Note: the PDK is modified. The flow below ran on IHP SG13G2 with a modified .lib file, in which the cells' delays, pin capacitances and power were randomly rescaled. The results are therefore not those of the original IHP SG13G2. The other PDK files (.lef, .gds, wire RC) are unchanged.

`src/rtl/cache_ctrl_wb.sv`:
```
`default_nettype none
// ============================================================================
//  Module   : cache_ctrl_wb
//  Purpose  : Direct-mapped, write-back, write-allocate cache controller.
//             One word per line, word addressing. Dirty victims are written
//             back before a read fill or before a write miss takes the line.
//  Ports    : clk, rst (async, active low)
//             requester : rd_en, wr_en, addr, wr_data -> rd_data, rd_valid,
//                         hit, stall
//             memory    : mem_rd_en, mem_wr_en, mem_addr, mem_wr_data <-
//                         mem_data, mem_data_valid, mem_wr_ack
//             stats     : hit_count, miss_count (saturating)
//  Revision : 1.0  initial release
// ============================================================================
module cache_ctrl_wb #(
    parameter int DATA_W = 64,
    parameter int ADDR_W = 32,
    parameter int LINES  = 16,
    parameter int CNT_W  = 32
) (
    input  logic              clk,
    input  logic              rst,
    input  logic              rd_en,
    input  logic              wr_en,
    input  logic [ADDR_W-1:0] addr,
    input  logic [DATA_W-1:0] wr_data,
    output logic [DATA_W-1:0] rd_data,
    output logic              rd_valid,
    output logic              hit,
    output logic              stall,
    output logic              mem_rd_en,
    output logic              mem_wr_en,
    output logic [ADDR_W-1:0] mem_addr,
    output logic [DATA_W-1:0] mem_wr_data,
    input  logic [DATA_W-1:0] mem_data,
    input  logic              mem_data_valid,
    input  logic              mem_wr_ack,
    output logic [CNT_W-1:0]  hit_count,
    output logic [CNT_W-1:0]  miss_count
);

    localparam int IDX_W = $clog2(LINES);
    localparam int TAG_W = ADDR_W - IDX_W;
    localparam logic [CNT_W-1:0] C_CNT_ONE = {{(CNT_W-1){1'b0}}, 1'b1};
    localparam logic [CNT_W-1:0] C_CNT_MAX = {CNT_W{1'b1}};

    typedef enum logic [1:0] {
        S_IDLE = 2'd0,
        S_WB   = 2'd1,
        S_FILL = 2'd2,
        S_RESP = 2'd3
    } state_t;

    state_t r_state;
    state_t w_next;

    logic [DATA_W-1:0] r_data [LINES];
    logic [TAG_W-1:0]  r_tag  [LINES];
    logic [LINES-1:0]  r_valid;
    logic [LINES-1:0]  r_dirty;

    logic [ADDR_W-1:0] r_req_addr;
    logic [DATA_W-1:0] r_req_wdata;
    logic              r_req_wr;

    logic [IDX_W-1:0]  w_idx;
    logic [TAG_W-1:0]  w_tag;
    logic [IDX_W-1:0]  w_ridx;
    logic [TAG_W-1:0]  w_rtag;
    logic              w_req;
    logic              w_hit;
    logic              w_miss;
    logic              w_fill_done;

    assign w_idx       = addr[IDX_W-1:0];
    assign w_tag       = addr[ADDR_W-1:IDX_W];
    assign w_ridx      = r_req_addr[IDX_W-1:0];
    assign w_rtag      = r_req_addr[ADDR_W-1:IDX_W];
    assign w_req       = rd_en | wr_en;
    assign w_hit       = (r_state == S_IDLE) && w_req && r_valid[w_idx] && (r_tag[w_idx] == w_tag);
    assign w_miss      = (r_state == S_IDLE) && w_req && !w_hit;
    assign w_fill_done = (r_state == S_FILL) && mem_data_valid;

    // Gated by rst so every output reads 0 while reset is held, even if the
    // requester keeps a request asserted.
    assign stall = rst && (w_miss || (r_state == S_WB) || (r_state == S_FILL));

    // Next state and Moore memory-side outputs
    always_comb begin
        w_next      = r_state;
        mem_rd_en   = 1'b0;
        mem_wr_en   = 1'b0;
        mem_addr    = '0;
        mem_wr_data = '0;
        case (r_state)
            S_IDLE: begin
                if (w_miss) begin
                    if (r_valid[w_idx] && r_dirty[w_idx]) w_next = S_WB;
                    else if (wr_en)                       w_next = S_RESP;
                    else                                  w_next = S_FILL;
                end
            end
            S_WB: begin
                mem_wr_en   = 1'b1;
                mem_addr    = {r_tag[w_ridx], w_ridx};
                mem_wr_data = r_data[w_ridx];
                if (mem_wr_ack) w_next = r_req_wr ? S_RESP : S_FILL;
            end
            S_FILL: begin
                mem_rd_en = 1'b1;
                mem_addr  = r_req_addr;
                if (mem_data_valid) w_next = S_RESP;
            end
            S_RESP: begin
                w_next = S_IDLE;
            end
            default: w_next = S_IDLE;
        endcase
    end

    // Control state, valid/dirty, request latch, responses and counters
    always_ff @(posedge clk or negedge rst) begin
        if (!rst) begin
            r_state     <= S_IDLE;
            r_valid     <= '0;
            r_dirty     <= '0;
            r_req_addr  <= '0;
            r_req_wdata <= '0;
            r_req_wr    <= 1'b0;
            rd_data     <= '0;
            rd_valid    <= 1'b0;
            hit         <= 1'b0;
            hit_count   <= '0;
            miss_count  <= '0;
        end else begin
            r_state  <= w_next;
            rd_valid <= 1'b0;
            hit      <= 1'b0;
            if (w_hit) begin
                hit <= 1'b1;
                if (wr_en) begin
                    r_dirty[w_idx] <= 1'b1;
                end else begin
                    rd_data  <= r_data[w_idx];
                    rd_valid <= 1'b1;
                end
                if (hit_count != C_CNT_MAX) hit_count <= hit_count + C_CNT_ONE;
            end
            if (w_miss) begin
                r_req_addr  <= addr;
                r_req_wdata <= wr_data;
                r_req_wr    <= wr_en;
                if (miss_count != C_CNT_MAX) miss_count <= miss_count + C_CNT_ONE;
            end
            if (w_fill_done) begin
                r_valid[w_ridx] <= 1'b1;
                r_dirty[w_ridx] <= 1'b0;
            end
            if (r_state == S_RESP) begin
                if (r_req_wr) begin
                    r_valid[w_ridx] <= 1'b1;
                    r_dirty[w_ridx] <= 1'b1;
                end else begin
                    // The filled word already sits in the array from FILL.
                    rd_data  <= r_data[w_ridx];
                    rd_valid <= 1'b1;
                end
            end
        end
    end

    // Data and tag storage carry no reset; valid bits qualify them.
    always_ff @(posedge clk) begin
        if (w_hit && wr_en) begin
            r_data[w_idx] <= wr_data;
        end
        if (w_fill_done) begin
            r_data[w_ridx] <= mem_data;
            r_tag[w_ridx]  <= w_rtag;
        end
        if ((r_state == S_RESP) && r_req_wr) begin
            r_data[w_ridx] <= r_req_wdata;
            r_tag[w_ridx]  <= w_rtag;
        end
    end

endmodule
`default_nettype wire
```
`config.mk`:
```
export PLATFORM = ihp-sg13g2
export DESIGN_NAME = cache_ctrl_wb
export DESIGN_NICKNAME = d
export VERILOG_FILES = /design/src/rtl/cache_ctrl_wb.sv
export SDC_FILE = /design/constraint.sdc
export NUM_CORES = 2
export LEC_CHECK = 0
export BUFFER_PORTS_ARGS = -buffer_cell sg13g2_buf_2
export CAP_MARGIN = 10
export CORE_MARGIN = 17
export CORE_UTILIZATION = 40
export DETAILED_ROUTE_END_ITERATION = 16
export GPL_ROUTABILITY_DRIVEN = 0
export GPL_TIMING_DRIVEN = 0
export LIB_FILES = /design/modified/sg13g2_stdcell_typ_1p20V_25C.lib
export PLACE_DENSITY = 0.55
export SLEW_MARGIN = 5
export SYNTH_ARGS = -nofsm -noshare
export SYNTH_HDL_FRONTEND = slang
export SYNTH_SLANG_ARGS = --single-unit
```
`constraint.sdc`:
```
create_clock -name clk -period 5.5 [get_ports clk]
set_clock_uncertainty 0.1 [all_clocks]
set_input_delay 0 -clock clk [delete_from_list [all_inputs] [get_ports clk]]
set_output_delay 0 -clock clk [all_outputs]
set_load 0.02 [all_outputs]
```
`ihp-sg13g2_excerpts/config.mk`:
```
# Some lines of ihp-sg13g2/config.mk
# The design's config.mk overrides what is set with ?=.
export DONT_USE_CELLS += \
sg13g2_lgcp_1 \
sg13g2_sighold \
sg13g2_slgcp_1 \
sg13g2_dfrbp_2
export IO_PLACER_V ?= Metal2
export IO_PLACER_H ?= Metal3
export MIN_ROUTING_LAYER    ?= Metal2
export MAX_ROUTING_LAYER    ?= Metal5
```
`ihp-sg13g2_excerpts/tech.lef`:
```
# Some lines of ihp-sg13g2/lef/sg13g2_tech.lef
LAYER Metal1
  TYPE ROUTING ;
  DIRECTION HORIZONTAL ;
  PITCH 0.42 ;
  WIDTH 0.16 ;
END Metal1
LAYER Metal2
  TYPE ROUTING ;
  DIRECTION VERTICAL ;
  PITCH 0.48 ;
  WIDTH 0.20 ;
END Metal2
LAYER Metal3
  TYPE ROUTING ;
  DIRECTION HORIZONTAL ;
  PITCH 0.42 ;
  WIDTH 0.20 ;
END Metal3
LAYER Metal4
  TYPE ROUTING ;
  DIRECTION VERTICAL ;
  PITCH 0.48 ;
  WIDTH 0.20 ;
END Metal4
LAYER Metal5
  TYPE ROUTING ;
  DIRECTION HORIZONTAL ;
  PITCH 0.42 ;
  WIDTH 0.20 ;
END Metal5
# Some lines of ihp-sg13g2/lef/sg13g2_stdcell.lef
SITE CoreSite
  CLASS CORE ;
  SIZE 0.48 BY 3.78 ;
END CoreSite
```
`ihp-sg13g2_excerpts/setRC.tcl`:
```
# Some lines of ihp-sg13g2/setRC.tcl
# Resistance in kohm and capacitance in pF, per um of wire. Final timing uses extracted values instead.
set_layer_rc -layer Metal2 -resistance 2.53519E-03 -capacitance 1.69121E-04
set_layer_rc -layer Metal3 -resistance 1.54329E-03 -capacitance 1.82832E-04
set_layer_rc -layer Metal4 -resistance 6.31424E-04 -capacitance 1.66454E-04
set_layer_rc -layer Metal5 -resistance 6.84051E-04 -capacitance 8.57431E-05
set_wire_rc -signal -resistance 2.07259E-03 -capacitance 1.73072E-04
set_wire_rc -clock -resistance 2.48603E-03 -capacitance 1.44812E-04
```
`ihp-sg13g2_excerpts/modified/cells.lib`:
```
/* modified .lib: these are not the original PDK's values */
/* An excerpt, not the whole library; the values are the modified ones that the flow read. Cells:
   for some kinds of gate, the type with the most total area after synthesis. It also covers part of
   the worst setup path after layout. Some of that path's arcs have their delay table, with only the
   index points near the path's slews and loads. Where several tables fit an arc's edges, the
   slowest sets its delay; tables that set no delay on this path are left out. Further tables are
   examples, with their first few index points only. Everything else is left out. */
/* /design/modified/sg13g2_stdcell_typ_1p20V_25C.lib (modified) */
library (sg13g2_stdcell_typ_1p20V_25C) {
  delay_model : table_lookup;
  capacitive_load_unit (1,pf);
  leakage_power_unit : "1pW";
  time_unit : "1ns";
  voltage_unit : "1V";
  input_threshold_pct_fall : 50;
  input_threshold_pct_rise : 50;
  nom_voltage : 1.2;
  output_threshold_pct_fall : 50;
  output_threshold_pct_rise : 50;
  slew_lower_threshold_pct_fall : 20;
  slew_lower_threshold_pct_rise : 20;
  slew_upper_threshold_pct_fall : 80;
  slew_upper_threshold_pct_rise : 80;
  power_lut_template (POWER_7x7ds1) {
    variable_1 : input_transition_time;
    variable_2 : total_output_net_capacitance;
  }
  lu_table_template (TIMING_DELAY_7x7ds1) {
    variable_1 : input_net_transition;
    variable_2 : total_output_net_capacitance;
  }
  power_lut_template (passive_POWER_7x1ds1) {
    variable_1 : input_transition_time;
  }
  cell (sg13g2_a21oi_1) {
    area : 9.072;
    cell_leakage_power : 271.31;
    pin (Y) {
      direction : "output";
      function : "!((A1*A2)+B1)";
    }
    pin (A1) {
      direction : "input";
      capacitance : 0.00310434;
    }
    pin (A2) {
      direction : "input";
      capacitance : 0.00314097;
    }
    pin (B1) {
      direction : "input";
      capacitance : 0.00296464;
    }
  }
  cell (sg13g2_a221oi_1) {
    area : 14.5152;
    pin (Y) {
      direction : "output";
      function : "!((A1*A2)+(B1*B2)+C1)";
      timing () {
        related_pin : "A1";
        timing_sense : negative_unate;
        timing_type : combinational;
        when : "(A2 * B1 * !B2 * !C1)";
        cell_rise (TIMING_DELAY_7x7ds1) {
          index_1 ("0.0186, 0.0966, 0.174");
          index_2 ("0.001, 0.0234, 0.039");
          values ( \
            "0.109994, 0.316571, 0.458269", \
            "0.139191, 0.347934, 0.489984", \
            "0.159455, 0.371576, 0.513928" \
          );
        }
      }
    }
    pin (A1) {
      direction : "input";
      capacitance : 0.00305555;
    }
    pin (A2) {
      direction : "input";
      capacitance : 0.00309254;
    }
    pin (B1) {
      direction : "input";
      capacitance : 0.00301227;
    }
    pin (B2) {
      direction : "input";
      capacitance : 0.00311121;
    }
    pin (C1) {
      direction : "input";
      capacitance : 0.00294158;
    }
  }
  cell (sg13g2_and2_1) {
    area : 9.072;
    cell_leakage_power : 330.264;
    pin (X) {
      direction : "output";
      function : "(A*B)";
      timing () {
        related_pin : "A";
        timing_sense : positive_unate;
        timing_type : combinational;
        cell_rise (TIMING_DELAY_7x7ds1) {
          index_1 ("0.0186, 0.0966, 0.174");
          index_2 ("0.001, 0.0234, 0.039");
          values ( \
            "0.0961314, 0.195869, 0.259238", \
            "0.142806, 0.243955, 0.307214", \
            "0.173436, 0.275783, 0.33937" \
          );
        }
      }
    }
    pin (A) {
      direction : "input";
      capacitance : 0.00241543;
    }
    pin (B) {
      direction : "input";
      capacitance : 0.00240931;
    }
  }
  cell (sg13g2_buf_1) {
    area : 7.2576;
    cell_leakage_power : 202.983;
    pin (X) {
      direction : "output";
      function : "A";
      internal_power () {
        related_pin : "A";
        rise_power (POWER_7x7ds1) {
          index_1 ("0.0186, 0.0966, 0.174");
          index_2 ("0.001, 0.0234, 0.039");
          values ( \
            "0.00365723, 0.00391963, 0.00391289", \
            "0.00348355, 0.00369863, 0.00374778", \
            "0.00350787, 0.00366564, 0.00367116" \
          );
        }
      }
    }
    pin (A) {
      direction : "input";
      capacitance : 0.0026708;
    }
  }
  cell (sg13g2_buf_16) {
    area : 45.36;
    pin (X) {
      direction : "output";
      function : "A";
      timing () {
        related_pin : "A";
        timing_sense : positive_unate;
        timing_type : combinational;
        cell_rise (TIMING_DELAY_7x7ds1) {
          index_1 ("0.0186, 0.0966");
          index_2 ("0.001, 0.3744");
          values ( \
            "0.0895514, 0.207907", \
            "0.149776, 0.270042" \
          );
        }
      }
    }
    pin (A) {
      direction : "input";
      capacitance : 0.0201189;
    }
  }
  cell (sg13g2_dfrbpq_1) {
    area : 48.9888;
    cell_leakage_power : 959.77;
    pin (Q) {
      direction : "output";
      function : "IQ";
      timing () {
        related_pin : "CLK";
        timing_sense : non_unate;
        timing_type : rising_edge;
        cell_rise (TIMING_DELAY_7x7ds1) {
          index_1 ("0.0186, 0.0966");
          index_2 ("0.001, 0.0234");
          values ( \
            "0.148496, 0.210478", \
            "0.184189, 0.246717" \
          );
        }
      }
    }
    pin (CLK) {
      direction : "input";
      capacitance : 0.00276968;
      internal_power () {
        rise_power (passive_POWER_7x1ds1) {
          index_1 ("0.0186, 0.0966");
          values ( \
            "0.00706995, 0.00682272" \
          );
        }
      }
    }
    pin (D) {
      direction : "input";
      capacitance : 0.00141962;
    }
    pin (RESET_B) {
      direction : "input";
      capacitance : 0.00508666;
    }
    ff (IQ,IQN) {
      clear : "RESET_B'";
      clocked_on : "CLK";
      next_state : "D";
    }
  }
  cell (sg13g2_inv_1) {
    area : 5.4432;
    cell_leakage_power : 135.457;
    pin (Y) {
      direction : "output";
      function : "!(A)";
      timing () {
        related_pin : "A";
        timing_sense : negative_unate;
        timing_type : combinational;
        cell_rise (TIMING_DELAY_7x7ds1) {
          index_1 ("0.0186, 0.0966");
          index_2 ("0.001, 0.0234, 0.039");
          values ( \
            "0.020976, 0.0865948, 0.1307", \
            "0.0406301, 0.129927, 0.175789" \
          );
        }
      }
    }
    pin (A) {
      direction : "input";
      capacitance : 0.0030395;
    }
  }
  cell (sg13g2_mux2_1) {
    area : 18.144;
    pin (X) {
      direction : "output";
      function : "(!S*A0)+(S*A1)";
      timing () {
        related_pin : "S";
        timing_sense : negative_unate;
        timing_type : combinational;
        when : "(A0 * !A1)";
        cell_rise (TIMING_DELAY_7x7ds1) {
          index_1 ("0.3294, 0.6408, 1.263");
          index_2 ("0.001, 0.0234");
          values ( \
            "0.24672, 0.332756", \
            "0.297124, 0.383455", \
            "0.361304, 0.448284" \
          );
        }
      }
    }
    pin (A0) {
      direction : "input";
      capacitance : 0.00325324;
    }
    pin (A1) {
      direction : "input";
      capacitance : 0.00337499;
    }
    pin (S) {
      direction : "input";
      capacitance : 0.00590886;
    }
  }
  cell (sg13g2_mux4_1) {
    area : 38.1024;
    cell_leakage_power : 957.849;
    pin (X) {
      direction : "output";
      function : "(A0*(!S0*!S1))+(A1*(S0*!S1))+(A2*(!S0*S1))+(A3*(S0*S1))";
      internal_power () {
        related_pin : "S1";
        rise_power (POWER_7x7ds1) {
          index_1 ("0.0186, 0.0966, 0.174");
          index_2 ("0.001, 0.0234");
          values ( \
            "0.00803139, 0.00835452", \
            "0.00834826, 0.00873965", \
            "0.00864197, 0.00893799" \
          );
        }
      }
    }
    pin (A0) {
      direction : "input";
      capacitance : 0.00325541;
    }
    pin (A1) {
      direction : "input";
      capacitance : 0.0032289;
    }
    pin (A2) {
      direction : "input";
      capacitance : 0.00325383;
    }
    pin (A3) {
      direction : "input";
      capacitance : 0.00332609;
    }
    pin (S0) {
      direction : "input";
      capacitance : 0.00965107;
    }
    pin (S1) {
      direction : "input";
      capacitance : 0.00587112;
    }
  }
  cell (sg13g2_nand2_1) {
    area : 7.2576;
    cell_leakage_power : 212.051;
    pin (Y) {
      direction : "output";
      function : "!(A*B)";
    }
    pin (A) {
      direction : "input";
      capacitance : 0.00274163;
    }
    pin (B) {
      direction : "input";
      capacitance : 0.00282921;
    }
  }
  cell (sg13g2_nand3b_1) {
    area : 12.7008;
    pin (Y) {
      direction : "output";
      function : "!(!A_N*B*C)";
      timing () {
        related_pin : "B";
        timing_sense : negative_unate;
        timing_type : combinational;
        cell_fall (TIMING_DELAY_7x7ds1) {
          index_1 ("0.0966, 0.174");
          index_2 ("0.001, 0.0234");
          values ( \
            "0.136127, 0.379578", \
            "0.164667, 0.431827" \
          );
        }
      }
    }
    pin (A_N) {
      direction : "input";
      capacitance : 0.00211143;
    }
    pin (B) {
      direction : "input";
      capacitance : 0.00282444;
    }
    pin (C) {
      direction : "input";
      capacitance : 0.00284035;
    }
  }
  cell (sg13g2_nor2_1) {
    area : 7.2576;
    cell_leakage_power : 165.847;
    pin (Y) {
      direction : "output";
      function : "!(A+B)";
      timing () {
        related_pin : "A";
        timing_sense : negative_unate;
        timing_type : combinational;
        cell_fall (TIMING_DELAY_7x7ds1) {
          index_1 ("0.0966, 0.174, 0.3294");
          index_2 ("0.001, 0.0234, 0.039");
          values ( \
            "0.0828131, 0.198428, 0.258283", \
            "0.107086, 0.255418, 0.325302", \
            "0.139572, 0.3414, 0.43039" \
          );
        }
      }
    }
    pin (A) {
      direction : "input";
      capacitance : 0.00331434;
    }
    pin (B) {
      direction : "input";
      capacitance : 0.00318178;
    }
  }
  cell (sg13g2_o21ai_1) {
    area : 9.072;
    cell_leakage_power : 271.01;
    pin (Y) {
      direction : "output";
      function : "!((A1+A2)*B1)";
      timing () {
        related_pin : "B1";
        timing_sense : negative_unate;
        timing_type : combinational;
        when : "(!A1 * A2)";
        cell_rise (TIMING_DELAY_7x7ds1) {
          index_1 ("0.0186, 0.0966, 0.174");
          index_2 ("0.001, 0.0234, 0.039");
          values ( \
            "0.0306672, 0.12152, 0.182697", \
            "0.0584906, 0.17229, 0.234797", \
            "0.0731394, 0.214636, 0.282264" \
          );
        }
        cell_fall (TIMING_DELAY_7x7ds1) {
          index_1 ("0.3294, 0.6408, 1.263");
          index_2 ("0.001, 0.0234");
          values ( \
            "0.0894798, 0.293326", \
            "0.11079, 0.381158", \
            "0.136383, 0.501944" \
          );
        }
      }
    }
    pin (A1) {
      direction : "input";
      capacitance : 0.00411329;
    }
    pin (A2) {
      direction : "input";
      capacitance : 0.00407553;
    }
    pin (B1) {
      direction : "input";
      capacitance : 0.00391575;
    }
  }
  cell (sg13g2_or4_1) {
    area : 14.5152;
    cell_leakage_power : 251.941;
    pin (X) {
      direction : "output";
      function : "(A+B+C+D)";
      timing () {
        related_pin : "A";
        timing_sense : positive_unate;
        timing_type : combinational;
        cell_rise (TIMING_DELAY_7x7ds1) {
          index_1 ("0.0186, 0.0966, 0.174");
          index_2 ("0.001, 0.0234, 0.039");
          values ( \
            "0.0749805, 0.152282, 0.201327", \
            "0.122799, 0.199931, 0.248993", \
            "0.155843, 0.234345, 0.283229" \
          );
        }
      }
    }
    pin (A) {
      direction : "input";
      capacitance : 0.00297603;
    }
    pin (B) {
      direction : "input";
      capacitance : 0.00287172;
    }
    pin (C) {
      direction : "input";
      capacitance : 0.00283405;
    }
    pin (D) {
      direction : "input";
      capacitance : 0.00273963;
    }
  }
  cell (sg13g2_tiehi) {
    area : 7.2576;
    cell_leakage_power : 94.0671;
    pin (L_HI) {
      direction : "output";
      function : "1";
    }
  }
  cell (sg13g2_xnor2_1) {
    area : 14.5152;
    cell_leakage_power : 391.482;
    pin (Y) {
      direction : "output";
      function : "!(A^B)";
      timing () {
        related_pin : "A";
        timing_sense : non_unate;
        timing_type : combinational;
        cell_rise (TIMING_DELAY_7x7ds1) {
          index_1 ("0.0186, 0.0966");
          index_2 ("0.001, 0.0234");
          values ( \
            "0.0620116, 0.212513", \
            "0.0934091, 0.249185" \
          );
        }
      }
    }
    pin (A) {
      direction : "input";
      capacitance : 0.00775807;
    }
    pin (B) {
      direction : "input";
      capacitance : 0.00702187;
    }
  }
}
```
Results with the modified .lib:
-- After elaboration in Yosys (flattened, before gate mapping)
Memory sizes are Yosys's and may differ from the RTL's.
Index checks and enable logic that the tools add are counted.
- reduce and logical (&&, ||, !) cells: 19
- multiplexer cells: 47
- equal/unequal tests: 9
- $lt $le $gt $ge: 4
- bitwise gates (word level): 9
- $add $sub $neg: 2
- operator list (operator ; count):
    64-bit 2-to-1 mux ; 7
    16-bit 2-to-1 mux ; 8
    32-bit by 1-bit adder with 32-bit output, second input constant ; 2
    32-bit inequality test, second input constant ; 2
    16-bit OR ; 4
    32-bit one-hot mux with 2 select lines ; 1
    64-bit OR reduction ; 1
    28-bit equality test ; 1
    28-bit 2-to-1 mux ; 1
    1-bit 2-to-1 mux ; 20
    16-bit bitwise AND ; 1
    16-bit NOT ; 1
    1-bit logical AND ; 11
    4-bit by 5-bit < comparator with 1-bit output, second input constant ; 2
    1-bit binary-select mux with 4-bit select ; 2
    1-bit demux with 4-bit select ; 2
    4-bit by 1-bit >= comparator with 1-bit output, second input constant ; 2
    2-bit 2-to-1 mux ; 4
    2-bit one-hot mux with 4 select lines ; 1
    2-bit inequality test, second input constant ; 3
    2-bit equality test, second input constant ; 2
    4-bit 2-to-1 mux ; 1
    2-bit AND reduction ; 2
    1-bit OR ; 3
    other kinds (5) ; 6
- register bits: 261
- RAM bits: 1472
- bits of input ports: 166
- memories kept: 2
- memory list (memory ; words ; width ; rd ports ; clocked after memory_dff ; write ports ; line ; RTL):
    r_data ; 16 ; 64 ; 2 ; 0 ; 1 ; 57 ; logic [DATA_W-1:0] r_data [LINES];
    r_tag ; 16 ; 28 ; 2 ; 0 ; 1 ; 58 ; logic [TAG_W-1:0] r_tag [LINES];

-- Logic depth before layout (Yosys ltp)
- word-level depth: 12
- mapped depth: 19
- mapped depth without buffers: 10

-- Worst setup path before layout
Ideal clock, no wire load.
- kind: register to register
- from: reg miss_count[0]
- to: reg miss_count[11]
- setup time: 0.130 ns
- clock period less this slack: 3.411 ns
- data arrival time: 3.180 ns
- data required time: 5.270 ns
- stages on the path, launching flop included: 18
- path slack: 2.089 ns
- cell sequence: dfrbpq_1 > buf_2 > and4_1 > buf_2 > nand4_1 > nor2_1 > buf_4 > nand4_1 > buf_2 > nor3_2 > and4_1 > buf_2 > and3_2 > buf_8 > nor2_2 > buf_8 > nand4_1 > xnor2_1
- longest elaborated chain between the ends: 2
- elaborated cells on any way between the ends: 3
- those cells by class: add/sub: 1; eq/ne: 1; reduce/logical: 1
- RTL lines (element ; line ; RTL):
    from (decl) ; 39 ; output logic [CNT_W-1:0] miss_count
    from (signal assigned) ; 153 ; if (miss_count != C_CNT_MAX) miss_count <= miss_count + C_CNT_ONE;
    branches (longest 2 deep; another with 32-bit by 1-bit adder with 32-bit output) ; -- ;
Several ways; the timed one is not identified.
A chain may end at the register's enable or synchronous reset.

-- Final worst setup path
- from: in addr[1]
- to: mem r_data[14][26]
- longest elaborated chain between the ends: 8
- elaborated cells on any way between the ends: 11
- those cells by class: eq/ne: 1; mux: 6; reduce/logical: 3; memory: 1
- RTL lines (element ; line ; RTL):
    from (decl) ; 25 ; input logic [ADDR_W-1:0] addr,
    branches (longest 8 deep; another with memory 16 x 28 bit) ; -- ;
    to (decl) ; 57 ;
Several ways; the timed one is not identified. The select of a mux whose other input is x is not followed.

-- Cells and area after synthesis, for the excerpt's cell types
- instances and area (cell ; count ; area (µm²)):
    dfrbpq_1 ; 1733 ; 84897.6
    mux4_1 ; 876 ; 33377.7
    mux2_1 ; 1637 ; 29701.7
    buf_1 ; 498 ; 3614.3
    buf_16 ; 60 ; 2721.6
    nand2_1 ; 224 ; 1625.7
    and2_1 ; 160 ; 1451.5
    a21oi_1 ; 158 ; 1433.4
    o21ai_1 ; 135 ; 1224.7
    xnor2_1 ; 67 ; 972.5
    nor2_1 ; 132 ; 958.0
    inv_1 ; 72 ; 391.9
    a221oi_1 ; 13 ; 188.7
    or4_1 ; 12 ; 174.2
    nand3b_1 ; 6 ; 76.2
    tiehi ; 1 ; 7.3
    types not in the excerpt (20) ; 644 ; 7862.9
    all cells ; 6428 ; 170679.9

-- Cell delays on the worst setup path of the routed design
Loads are pin plus wire capacitance. Wire resistance can move a delay away from a plain table lookup.
- kind: input to register
- input arrival: 0.0000 ns
- arcs (cell ; arc ; edges ; wire delay to the input (ns) ; input transition (ns) ; fanout ; output load (pF) ; cell delay (ns) ; arrival at the output (ns)):
    buf_8 ; A->X ; rise->rise ; 0.0001 ; 0.0003 ; 6 ; 0.0651 ; 0.1138 ; 0.1139
    buf_16 ; A->X ; rise->rise ; 0.0025 ; 0.0697 ; 3 ; 0.0352 ; 0.1398 ; 0.2562
    buf_2 ; A->X ; rise->rise ; 0.0002 ; 0.0396 ; 8 ; 0.0881 ; 0.3099 ; 0.5664
    buf_4 ; A->X ; rise->rise ; 0.0004 ; 0.2958 ; 3 ; 0.0480 ; 0.3492 ; 0.9159
    buf_4 ; A->X ; rise->rise ; 0.0010 ; 0.1142 ; 8 ; 0.1283 ; 0.3518 ; 1.2687
    buf_4 ; A->X ; rise->rise ; 0.0036 ; 0.2226 ; 3 ; 0.0596 ; 0.3300 ; 1.6023
    buf_4 ; A->X ; rise->rise ; 0.0002 ; 0.1275 ; 8 ; 0.1742 ; 0.4040 ; 2.0064
    nor2_1 ; A->Y ; rise->fall ; 0.0191 ; 0.2978 ; 1 ; 0.0044 ; 0.1622 ; 2.1877
    a221oi_1 ; A1->Y ; fall->rise ; 0.0000 ; 0.1218 ; 1 ; 0.0326 ; 0.4389 ; 2.6267
    o21ai_1 ; B1->Y ; rise->fall ; 0.0016 ; 0.4708 ; 1 ; 0.0109 ; 0.2022 ; 2.8305
    a21o_1 ; A1->X ; fall->fall ; 0.0002 ; 0.1682 ; 1 ; 0.0058 ; 0.1594 ; 2.9901
    o21ai_1 ; B1->Y ; fall->rise ; 0.0000 ; 0.0379 ; 2 ; 0.0070 ; 0.0635 ; 3.0536
    nand3b_1 ; B->Y ; rise->fall ; 0.0000 ; 0.1468 ; 1 ; 0.0197 ; 0.3703 ; 3.4239
    buf_2 ; A->X ; fall->fall ; 0.0008 ; 0.3238 ; 5 ; 0.0380 ; 0.3348 ; 3.7596
    nor4_2 ; C->Y ; fall->rise ; 0.0008 ; 0.1246 ; 1 ; 0.0139 ; 0.3217 ; 4.0821
    buf_8 ; A->X ; rise->rise ; 0.0002 ; 0.3140 ; 8 ; 0.0495 ; 0.2734 ; 4.3557
    o21ai_1 ; A2->Y ; rise->fall ; 0.0011 ; 0.0775 ; 1 ; 0.0061 ; 0.0941 ; 4.4509
    buf_2 ; A->X ; fall->fall ; 0.0001 ; 0.0869 ; 2 ; 0.0402 ; 0.2337 ; 4.6847
    buf_16 ; A->X ; fall->fall ; 0.0007 ; 0.1191 ; 2 ; 0.0616 ; 0.1885 ; 4.8739
    buf_4 ; A->X ; fall->fall ; 0.0014 ; 0.0485 ; 8 ; 0.2122 ; 0.3231 ; 5.1983
    buf_8 ; A->X ; fall->fall ; 0.0155 ; 0.2780 ; 3 ; 0.0377 ; 0.2606 ; 5.4744
    buf_1 ; A->X ; fall->fall ; 0.0004 ; 0.0631 ; 8 ; 0.0718 ; 0.3759 ; 5.8506
    mux2_1 ; S->X ; fall->rise ; 0.0014 ; 0.3604 ; 1 ; 0.0026 ; 0.2577 ; 6.1097
- data arrival time: 6.1097 ns
- data required time: 6.1414 ns
- path slack: 0.0317 ns

Results with the modified .lib:
==> results.ini <==
[clock_network]
clk_pin_slew_ps = 40
cts_buffers = 266
cts_sinks = 1733
clockBufferDepth = 4
insertion_delay_ps = 880
cts_tree = built
htreeDepth = 5
cts-root-buf = buf_16

[floorplan]
dieArea_um2 = 472000
tapCellCount = 0
start_util_pct = 40.2
num_rows = 172
core_region_area_um2 = 424000
die_h_um = 687
dieWidth_um = 687
ios = 395

[global_route]
gr-total-overflow = 0
grt_pass1_wl_mm = 680
grt_pass1_vias = 66785
grt_usage_pct = 13.4
antenna_found_initial = 17
grt_start_max_net_pins = 17

[timing]
drv_fanout = 2
grt_setup_unrepaired = no
hold_viol = 0
setup_ws_ps = 31.7
fmax_ghz = 0.183
worst-slew-pin-transition_ps = 1390
slew_headroom_pct = 44.5
setup_viol = 0
timing.final.crit_share_pct = 99.4
post-route-min-period_ps = 5470
final.setup.tns_ps = 0
slew_violations = 0

[yosys]
synth_compound_area_share_pct = 2.60
mappedNetlistArea_um2 = 171000
syn_area_per_cell_um2 = 26.6
post_synth_xor_area_fraction_pct = 0.629
ys_seq_elements = 1733
synth-seq-area-share_pct = 49.7
yosys_warnings = 1
synthSimpleGateAreaFrac_pct = 4.07
synth_comb_area_leader = multiplexers
synth_cell_types = 36
synthCells = 6428
synthTopCellsByArea = dfrbpq_1 50%, mux4_1 20%, mux2_1 17%, buf_1 2.1%, buf_16 1.6%
synth.top_cell.area_share_pct = 49.7
muxShareOfSynthArea_pct = 37.0
yosys.area.top_type = dfrbpq_1

[drt]
route.metal4.wl_mm = 20.3
wl_metal2_mm = 245
drc = 0
routed_wl_mm = 509
wl_metal3_mm = 242
wl_per_cell_um = 53.9
drt_pass1_iterations = 6
drtIter0Drc = 4266
routed-via-count = 64158
highest_layer = Metal5
viasPerCell = 6.79
ant_nets = 0

[place]
dp_hpwl_mm = 399
dp_slack_ps = -3580
portBuffers = 371
placedCellCount = 8903

[power_and_ir_drop]
irDropWorstVdd_mv = 3.91
leakage_uw = 25.5
p_per_area_nw_per_um2 = 227

[setup_path]
cp-start-kind = input pin
worstPathRequired_ps = 6140
max_stage_delay_ps = 440
cp_max_fo = 8
cp_cell_sequence = buf_8, buf_16, buf_2, buf_4, buf_4, buf_4, buf_4, nor2_1, a221oi_1, o21ai_1, a21o_1, o21ai_1, nand3b_1, buf_2, nor4_2, buf_8, o21ai_1, buf_2, buf_16, buf_4, buf_8, buf_1, mux2_1
setup.worst_path.class = input pin to flop
cpMostUsedCell = buf_4
cp_slowest_cell = a221oi_1
cp.arrival_ps = 6110
end_kind = flop

[min_path]
hold_path.class = flop to flop

[flow_run]
cap_violations = 0

[status]
status = finished with violations
violations = max-fanout violations

[final_layout]
fillers = 22779
layout.area.seq_um2 = 84900
fin_nets = 9596
finish.utilization_pct = 48.7
area_growth_pct = 21.1
final_cells = 9443
multi_input_area_um2 = 75600
drive_gt1_share_pct = 11.9

==> Yosys cell counts, drive strengths merged <==
cell type  instances
nand3b             6
nor3              15
nor4              16
a221oi            13
nand2            227
and2             160
nand4             38
mux2            1637
mux4             876
nand2b            68
tiehi              1
nor2             134
xnor2             67
and4               7
a21oi            158
o21ai            135
and3               6
xor2               7
nor2b             18
or2               13
inv               72
nand3             83
a21o              68
or4               12
a22oi             67
buf              791
dfrbpq          1733
==> per-layer routing <==
layer	up-vias	track usage [%]
Metal5	-	0.115
Metal2	31317	30.1
Metal3	1770	23.3
Metal4	97	0.767
Metal1	30974	-
==> kinds of logic (layout without fill, tap and decap cells) <==
kind of cell | after synthesis | in the layout
other | 1 | 1479
AO/OA/AOI/OAI | 441 | 441
AND/OR/NAND/NOR | 803 | 803
XOR/XNOR | 74 | 74
flip-flops | 1733 | 1733
buffers and inverters | 863 | 2400
multiplexers | 2513 | 2513
==> registers in the layout, summed over array words and instances (netlist names) <==
name and flops:
r_req_wr 1, miss_count 32, r_req_addr 32, rd_data 64, r_state 2, r_data 1024
rd_valid 1, r_tag 448, r_valid 16, hit_count 32, r_req_wdata 64, r_dirty 16
hit 1
==> worst paths after layout <==
kind	endpoint	slack [ps]	start	cells after the start
hold reg to reg	miss_count[3]	200	miss_count[3]	1
hold / removal	miss_count[3]	200	miss_count[3]	1
setup reg to reg	r_tag[14][20]	140	r_state[1]	17
min in group asynchronous	r_valid[10]	600	rst	3
setup / recovery	r_data[14][26]	30	addr[1]	23
max in group asynchronous	r_req_wdata[47]	2980	rst	6
==> power by group <==
group	internal, µW	total [µW]	switching [µW]
sequential	15500	18300	2750
clock	4600	8910	4290
combinational	10100	19700	9520
total	30300	46800	16600
==> critical path: cells and delay by family <==
family | cells | cell delay, ps
mux | 1 | 260
simple gates | 3 | 850
compound gates | 5 | 950
buf+inv | 14 | 3970
==> cell usage in the layout (no fill, tap or decap), types with 6 or more instances in the layout <==
| cell | n |
|---|---|
| mux4_1 | 876 |
| o21ai_1 | 135 |
| buf_1 | 968 |
| nand2b_1 | 68 |
| nand2_1 | 224 |
| nand4_1 | 38 |
| buf_8 | 81 |
| xnor2_1 | 67 |
| and2_1 | 159 |
| dlygate4sd3_1 | 259 |
| and4_1 | 7 |
| tiehi | 1472 |
| buf_4 | 118 |
| nand3b_1 | 6 |
| xor2_1 | 7 |
| dfrbpq_1 | 1733 |
| a22oi_1 | 67 |
| antennanp | 7 |
| inv_1 | 72 |
| a221oi_1 | 13 |
| mux2_1 | 1637 |
| nor3_1 | 11 |
| a21oi_1 | 158 |
| nor2b_1 | 15 |
| a21o_1 | 68 |
| buf_2 | 569 |
| buf_16 | 333 |
| or2_1 | 13 |
| or4_1 | 12 |
| nor2_1 | 131 |
| nor4_1 | 11 |
| nand3_1 | 83 |
==> repair_timing <==
item / 4_1_cts / 5_1_grt
hold buffers: 259 / 0
hold endpoints to repair: 603 / 0
setup endpoints to repair: 1351 / 746
resized for setup: 155 / 75
setup buffers: 2 / 1
pin swaps: 3 / 3
==> layout make-up <==
class	count	share of cell area [%]
Sequential cell	1733	41.1
Multi-Input combinational cell	3831	36.6
Timing Repair Buffer	1264	6.20
Clock buffer	274	6.00
Tie cell	1472	5.17
Buffer	790	4.80
Inverter	72	0.190
Antenna cell	7	0.0184
==> metrics by stage <==
step           instance area (µm²)  total power [µW]  hold slack [ps]
2_1_floorplan               181000             31000            -7.84
3_3_place_gp                185000             37200              156
3_5_place_dp                189000             38000              161
4_1_cts                     206000             46800             18.4
5_1_grt                     207000             48900             66.5
6_report                    207000             46800              198
No activity file was read; power rests on OpenSTA's default activity.
